## src/rtl/serial_add.sv

```systemverilog
// Bit-serial adder/subtractor: one shared full adder (two half adders + OR)
// walks the operands LSB first, one bit per clock, and publishes the result at the end.

module HalfAdder (
  input  logic x,
  input  logic y,
  output logic s,
  output logic c
);
  assign s = x ^ y;
  assign c = x & y;
endmodule

module serial_add #(
  parameter int unsigned WIDTH = 16
) (
  input  logic             clk,
  input  logic             rst_n,
  input  logic             start,
  input  logic             sub,
  input  logic [WIDTH-1:0] a,
  input  logic [WIDTH-1:0] b,
  output logic [WIDTH-1:0] out,
  output logic             carry,
  output logic             busy,
  output logic             done
);

  typedef enum logic [1:0] {
    IDLE = 2'd0,
    RUN  = 2'd1,
    DONE = 2'd2
  } state_t;

  localparam int unsigned CW = (WIDTH > 1) ? $clog2(WIDTH) : 1;
  localparam logic [CW-1:0] LAST_BIT = CW'(WIDTH - 1);

  state_t             state_q, state_d;
  logic [WIDTH-1:0]   a_q, a_d;
  logic [WIDTH-1:0]   b_q, b_d;
  logic               c_q, c_d;
  logic [CW-1:0]      cnt_q, cnt_d;
  logic [WIDTH-2:0]   res_q, res_d;
  logic [WIDTH-1:0]   out_q, out_d;
  logic               carry_q, carry_d;

  logic fa_x, fa_y;
  logic ha0_s, ha0_c;
  logic fa_sum, ha1_c;
  logic fa_cout;

  assign fa_x = a_q[cnt_q];
  assign fa_y = b_q[cnt_q];

  HalfAdder u_ha0 (
    .x (fa_x),
    .y (fa_y),
    .s (ha0_s),
    .c (ha0_c)
  );

  HalfAdder u_ha1 (
    .x (ha0_s),
    .y (c_q),
    .s (fa_sum),
    .c (ha1_c)
  );

  assign fa_cout = ha0_c | ha1_c;

  // Only WIDTH-1 bits are shifted in; the last sum bit goes straight into out.
  always_comb begin
    state_d = state_q;
    a_d     = a_q;
    b_d     = b_q;
    c_d     = c_q;
    cnt_d   = cnt_q;
    res_d   = res_q;
    out_d   = out_q;
    carry_d = carry_q;

    unique case (state_q)
      IDLE: begin
        if (start) begin
          a_d     = a;
          b_d     = b ^ {WIDTH{sub}};
          c_d     = sub;
          cnt_d   = '0;
          state_d = RUN;
        end
      end
      RUN: begin
        res_d = (WIDTH-1)'({fa_sum, res_q} >> 1);
        c_d   = fa_cout;
        cnt_d = cnt_q + 1'b1;
        if (cnt_q == LAST_BIT) begin
          out_d   = {fa_sum, res_q};
          carry_d = fa_cout;
          state_d = DONE;
        end
      end
      DONE: begin
        state_d = IDLE;
      end
      default: begin
        state_d = IDLE;
      end
    endcase
  end

  always_ff @(posedge clk or negedge rst_n) begin
    if (!rst_n) begin
      state_q <= IDLE;
      a_q     <= '0;
      b_q     <= '0;
      c_q     <= 1'b0;
      cnt_q   <= '0;
      res_q   <= '0;
      out_q   <= '0;
      carry_q <= 1'b0;
    end else begin
      state_q <= state_d;
      a_q     <= a_d;
      b_q     <= b_d;
      c_q     <= c_d;
      cnt_q   <= cnt_d;
      res_q   <= res_d;
      out_q   <= out_d;
      carry_q <= carry_d;
    end
  end

  assign out   = out_q;
  assign carry = carry_q;
  assign busy  = (state_q == RUN);
  assign done  = (state_q == DONE);

endmodule

```

## config.mk

```make
export PLATFORM = asap7
export DESIGN_NAME = serial_add
export DESIGN_NICKNAME = d
export VERILOG_FILES = /design/src/rtl/serial_add.sv
export SDC_FILE = /design/constraint.sdc
export NUM_CORES = 1
export LEC_CHECK = 0
export BUFFER_PORTS_ARGS = -buffer_cell BUFx2_ASAP7_75t_R
export CORE_MARGIN = 0.75
export CORE_UTILIZATION = 50
export CORNER = BC
export CTS_CLUSTER_SIZE = 12
export DETAILED_ROUTE_END_ITERATION = 6
export GPL_ROUTABILITY_DRIVEN = 0
export PLACE_DENSITY = 0.74
export SETUP_SLACK_MARGIN = 15.0
export SLEW_MARGIN = 20
export SYNTH_ARGS = -nofsm -noshare
export SYNTH_HDL_FRONTEND = slang
export SYNTH_SLANG_ARGS = --single-unit
```

## constraint.sdc

```tcl
# times in ps, capacitances in fF
create_clock -name clk -period 320 [get_ports clk]
set_input_delay 32 -clock clk [delete_from_list [all_inputs] [get_ports clk]]
set_output_delay 32 -clock clk [all_outputs]
set_load 2 [all_outputs]
```

==> out/metrics.cfg, run 1 <==
[run_status]
status=completed

[run]
drv_cap=0

[pwr]
total_leakage_power_nw=30.8
clockPowerShare_pct=12.7
switchingPower_w=0.000672
power_frac_seq_pct=39.4
powerDensity_nw_per_um2=29300
combPwrFrac_pct=47.9
ir_drop_mv=9.64
switching_share_pct=36.6
finalPower_w=0.00184
intPower_w=0.00116

[routing]
ant_nets=0
vias=3383
drc=0
dr_wl_m3_um=438
drt_iter0_drc=131
m4_length_um=55
first_pass_iters=4
wirelength_um=845
detail_route.vias_per_cell=6.05
m2_length_um=324
wl_per_cell_um=1.51
highest_layer=M5

[worst_setup_path]
worstSetupEndpointType=flip-flop
crit_fanout=37
crit_buf_inv=1
critPathTopFamily=compound AO/OA/AOI/OAI gates
cp-start-kind=flip-flop
worstPathRequired_ps=354
r2r_setup_slack_ps=49
max_stage_delay_ps=44
critPathArrivalTime_ps=305
slowest_stage=FAx1
path_class=reg -> reg
crit_chain=BUFx3 -> NAND2x1 -> OA211x2 -> AO21x1 -> OR3x1 -> AO21x1 -> FAx1 -> NAND2x1 -> OA21x2

[synthesis]
synth-compound-area-share_pct=19.5
yosysTopAreaCell=DFFASRHQNx1
netlist_area_sq_um=52.7
ys_warn_count=1
async_reset_ff_share_pct=100
syn_avg_cell_area_sq_um=0.149
synth-xor-area-share_pct=4.87
synthAdderAreaFrac_pct=0.387
synthCells=353
synth_comb_area_leader=compound AO/OA/AOI/OAI gates
synth_top_area_share_pct=51.1
yosys.area_share.simple_pct=16.6
ys_seq_area_share_pct=51.1
ys_types=25
ys_ff_latch=71
ys_top_cells_by_area=DFFASRHQNx1 (51%), NAND2x1 (8.6%), OA21x2 (8.3%)
ys.flop_type=DFFASRHQNx1

[sta]
hold_viol=0
drv_slew=0
rsz0062_at_grt=no
finalSetupTns_ps=0
setup_viol=0
clock-skew-final_ps=4.20
fin_crit_ps=271
tightest_slew_ps=233
fmax_mhz=3700
slew-limit-headroom_pct=27.1
finalCritPeriodShare_pct=84.6

[cells_and_area]
nets=517
area_growth_pct=18.8
num_antenna_cells=0
layout-drive-gt1-share_pct=34.8
stdcell_area_sq_um=62.6

[worst_hold_path]
hp-class=in -> reg

[floorplan]
placementRows=37
placeableCoreArea_sq_um=102
die_w_um=11.8
chipHeight_um=11.8
io_pins=55
initial_core_util_pct=51.7
die_area_sq_um=138

[placement]
dpl_cell_area_sq_um=60.3
hpwl_um=613
port_buffers=54

[clock_network]
cts_tree=built
cts_sinks=71
insertion_delay_ps=47
cts.reportedPaths.clkPinSlew_ps=26
numCtsBuffers=9
h-tree-depth=3
cts-root-buf=BUFx2
cts_buffer_depth=2

[global_routing]
grt_max_degree=72
globalRouteOverflowTotal=0
grt_pass1_wl_um=1430
first_global_vias=3292
grt.total_usage_pct=7.93

-- cell type report --
class | instances | area [sq um]
Sequential cell | 71 | 26.9
Fill cell | 562 | 39.4
Inverter | 43 | 1.95
Multi-Input combinational cell | 217 | 21.8
Tie cell | 71 | 3.11
Clock inverter | 3 | 0.262
Tap cell | 74 | 2.16
Timing Repair Buffer | 67 | 4.96
Clock buffer | 13 | 1.43
-- cells in the mapped netlist, types with 3 or more instances --
library cell and n:
NAND2x1 52, OR3x1 4, XOR2x2 8, OA21x2 43, BUFx6f 3, AOI21x1 16, XNOR2x2 8, BUFx2 16
INVx1 41, AND3x1 19, NOR2x1 9, OA211x2 11, AND2x2 12, DFFASRHQNx1 71, AO21x1 30
-- through the flow --
step                hold slack [ps]  setup slack (ps)  std cells  utilization, %
global route                   3.50              42.5        559            61.4
CTS                            6.20              53.1        559            61.4
global placement               40.1              59.3        535            59.2
floorplan                      15.1              71.2        423               -
finish                         6.76              49.4        559            61.4
detailed placement             39.3              56.4        535            59.2
-- path summary, 6_finish.rpt --
kind / startpoint / depth (start not counted) / end
worst min register to register: c_q / 1 / c_q
max in group asynchronous: rst_n / 1 / a_q[12]
worst min-delay path: a[8] / 3 / a_q[8]
worst max-delay path: cnt_q[0] / 9 / out[15]
worst max register to register: cnt_q[0] / 9 / out[15]
min in group asynchronous: rst_n / 1 / out[0]
-- timing repair --
item	4_1_cts	5_1_grt
hold buffers	8	0
endpoints found under the hold margin	8	0
gates resized for setup	0	0
setup buffers	0	0
-- kinds of logic (layout without fill, tap and decap cells) --
kind of cell	count (synthesis)	count (layout)
adders and majority gates	1	1
other	1	71
DFF	71	71
and+or+nand+nor	99	99
xor gates and xnor gates	16	16
AOI/OAI and AO/OA	101	101
buffers and inverters	64	126
-- power groups by stage --
stage | Clock (W) | Combinational, W | Sequential (W)
global placement | 0 | 0.000867 | 0.000733
CTS | 0.000234 | 0.000881 | 0.000723
finish | 0.000233 | 0.000879 | 0.000723
detailed placement | 0 | 0.000877 | 0.000734
global route | 0.000246 | 0.000924 | 0.000734
floorplan | 0 | 0.000781 | 0.000716
-- registers in the layout (all words and copies together) (netlist names) --
name / cells
b_q: 16
out: 16
res_q: 15
cnt_q: 4
c_q: 1
state_q: 2
carry: 1
a_q: 16
-- worst reg2reg max path: stages, from the launching register on --
cell,delay (ps)
DFFASRHQNx1,43
BUFx3,40
NAND2x1,16
OA211x2,29
AO21x1,16
OR3x1,18
AO21x1,19
FAx1,44
NAND2x1,17
OA21x2,17
-- cells in the final DEF (no fill, tap or decap), types with 2 or more instances in the layout --
cell	n
AND3x1	19
NOR2x1	9
TIEHIx1	71
BUFx2	72
NAND2x1	52
AO21x1	30
DFFASRHQNx1	71
INVx1	41
OR3x1	4
OA211x2	11
BUFx3	5
AND2x2	12
XNOR2x2	8
INVx5	2
XOR2x2	8
AOI21x1	16
OA21x2	43
BUFx12	3
-- metal layers --
metal  vias up  global-route usage [%]
M1        1315                       -
M2        1884                    17.7
M3         151                    16.2
M4          33                    2.49
M5           0                    2.52
M6           0                       0
M7           -                       0
Power figures use the tool's default switching activity.
==> inputs of run 2 (changes only) <==
==> constraint.sdc (replaced) <==
# times in ps, capacitances in fF
create_clock -name clk -period 257 [get_ports clk]
set_input_delay 25.7 -clock clk [delete_from_list [all_inputs] [get_ports clk]]
set_output_delay 25.7 -clock clk [all_outputs]
set_load 2 [all_outputs]
==> run 2 against run 1 <==
Power grew 28%. Count of clock-buffer cells in the layout stayed put. Combinational power grew 35%. Sequential power rose by 24%. Critical endpoint unchanged. Highest routed layer unchanged.
==> out/metrics.cfg, run 2 (synthesis gave the netlist of run 1 again) <==
[clock_network]
cts_tree=built  ; unchanged
cts-root-buf=BUFx2  ; unchanged
cts_sinks=71  ; unchanged
cts_buffer_depth=2  ; unchanged
numCtsBuffers=9  ; unchanged
h-tree-depth=3  ; unchanged
insertion_delay_ps=45  ; was 47 ps
cts.reportedPaths.clkPinSlew_ps=24  ; was 26 ps

[routing]
first_pass_iters=3  ; was 4
ant_nets=0  ; unchanged
drc=0  ; unchanged
detail_route.vias_per_cell=5.97  ; was 6.05
wl_per_cell_um=1.49  ; was 1.51 um
vias=3490  ; was 3383
wirelength_um=874  ; was 845 um
drt_iter0_drc=97  ; was 131

[worst_hold_path]
hp-class=in -> async  ; was in -> reg

[placement]
hpwl_um=620  ; was 613 um
place_ws_ps=8.64  ; was 56.4 ps
port_buffers=54  ; unchanged

[worst_setup_path]
slowest_stage=DFFASRHQNx1  ; was FAx1
crit_chain=BUFx10 -> BUFx3 -> NAND2x1 -> OA211x2 -> OR3x1 -> AO21x1 -> FAx1 -> BUFx3 -> NAND2x1 -> OA21x2  ; was BUFx3 -> NAND2x1 -> OA211x2 -> AO21x1 -> OR3x1 -> AO21x1 -> FAx1 -> NAND2x1 -> OA21x2
path_class=reg -> reg  ; unchanged
cp-start-kind=flip-flop  ; unchanged
worstPathRequired_ps=290  ; was 354 ps
critPathArrivalTime_ps=286  ; was 305 ps
worstSetupEndpointType=flip-flop  ; unchanged
max_stage_delay_ps=49  ; was 44 ps
crit_fanout=16  ; was 37

[cells_and_area]
num_antenna_cells=0  ; unchanged
nets=544  ; was 517
area_growth_pct=23.2  ; was 18.8%
layout-drive-gt1-share_pct=38.4  ; was 34.8%
final_common_cell=BUFx2  ; unchanged
final_cell_mix=BUFx2 (89), DFFASRHQNx1 (71), TIEHIx1 (71), NAND2x1 (51), OA21x2 (43)  ; was BUFx2 (72), DFFASRHQNx1 (71), TIEHIx1 (71), NAND2x1 (52), OA21x2 (43)

[floorplan]
initial_core_util_pct=51.7  ; unchanged
placeableCoreArea_sq_um=102  ; unchanged
placementRows=37  ; unchanged
die_w_um=11.8  ; unchanged
chipHeight_um=11.8  ; unchanged
die_area_sq_um=138  ; unchanged
io_pins=55  ; unchanged

[pwr]
finalPower_w=0.00235  ; was 0.00184 W
ir_drop_mv=10.6  ; was 9.64 mV
powerDensity_nw_per_um2=36200  ; was 29300 nW/um^2
total_leakage_power_nw=32.5  ; was 30.8 nW

[sta]
drv_slew=0  ; unchanged
finalCritPeriodShare_pct=98.4  ; was 84.6%
slew-limit-headroom_pct=65.4  ; was 27.1%
clock-skew-final_ps=3.82  ; was 4.20 ps
hold_viol=0  ; unchanged
fmax_mhz=3950  ; was 3700 MHz
worst_slack_ps=4.03  ; was 49.4 ps
rsz0062_at_grt=yes  ; was no
fin_crit_ps=253  ; was 271 ps
setup_viol=0  ; unchanged
tightest_slew_ps=111  ; was 233 ps

[run]
drv_cap=0  ; unchanged

[global_routing]
globalRouteOverflowTotal=0  ; unchanged
first_global_vias=3234  ; was 3292
grt.total_usage_pct=8.09  ; was 7.93%
grt_max_degree=43  ; was 72
grt_pass1_wl_um=1430  ; about the same

[run_status]
status=completed  ; unchanged

-- run 2: final timing paths --
check | start | endpoint | slack, ps | cells past startpoint
max | cnt_q[0] | out[15] | 4 | 10
max reg2reg | cnt_q[0] | out[15] | 4 | 10
max in group asynchronous | rst_n | cnt_q[0] | 190 | 3
min | rst_n | out[0] | 1 | 2
min reg2reg | c_q | c_q | 40 | 1
min in group clk | b[9] | b_q[9] | 8 | 4
-- run 2: cell type report --
cell class,count,area [sq um]
sequential,71,26.9
timing repair buffer,94,7.38
fill,541,37.1
multi-input combinational,217,21.9
clock inverter,2,0.146
tap,74,2.16
clock buffer,13,1.37
tie,71,3.11
inverter,43,1.95
-- run 2: per-layer routing --
| metal | vias up | routed length [um] | global-route usage, % |
|---|---|---|---|
| M1 | 1368 | - | - |
| M2 | 1920 | 330 | 18.4 |
| M3 | 168 | 444 | 16.2 |
| M4 | 34 | 69 | 1.96 |
| M5 | 0 | 29 | 3.40 |
| M6 | 0 | 0 | 0 |
| M7 | - | 0 | 0 |
-- run 2: power by group --
| group | leakage, nW | switching [W] | internal (W) |
|---|---|---|---|
| sequential | 8.48 | 0.000153 | 0.000743 |
| combinational | 22.8 | 0.000551 | 0.000637 |
| clock | 1.14 | 0.000140 | 0.000125 |
| total | 32.5 | 0.000844 | 0.00150 |
-- run 2: repair_timing --
action / 4_1_cts / 5_1_grt
setup endpoints to repair: 2 / 3
pin swaps: 1 / 1
cloned: 1 / 0
setup buffers: 7 / 1
endpoints found under the hold margin: 39 / 14
hold buffers: 11 / 14
gates resized for setup: 1 / 1
-- run 2: stage by stage --
| stage | cell area (sq um) | instances | hold slack (ps) | utilization [%] | setup TNS (ps) |
|---|---|---|---|---|---|
| 2_1_floorplan | 55.8 | 423 | 8.80 | - | 0 |
| 3_3_place_gp | 60.5 | 536 | 39.7 | 59.4 | 0 |
| 3_5_place_dp | 60.5 | 536 | 39.8 | 59.4 | 0 |
| 4_1_cts | 63.7 | 570 | 0.0359 | 62.5 | 0 |
| 5_1_grt | 64.9 | 585 | 1.14 | 63.6 | -1.85 |
| 6_report | 64.9 | 585 | 1.45 | 63.6 | 0 |
-- run 2: worst max-delay path, delay by kind of cell (launching register included) --
family,cells,cell delay (ps)
compound gates,3,62
fa+ha+maj,1,36
buf+inv,3,56
flops,1,49
simple gates,3,33
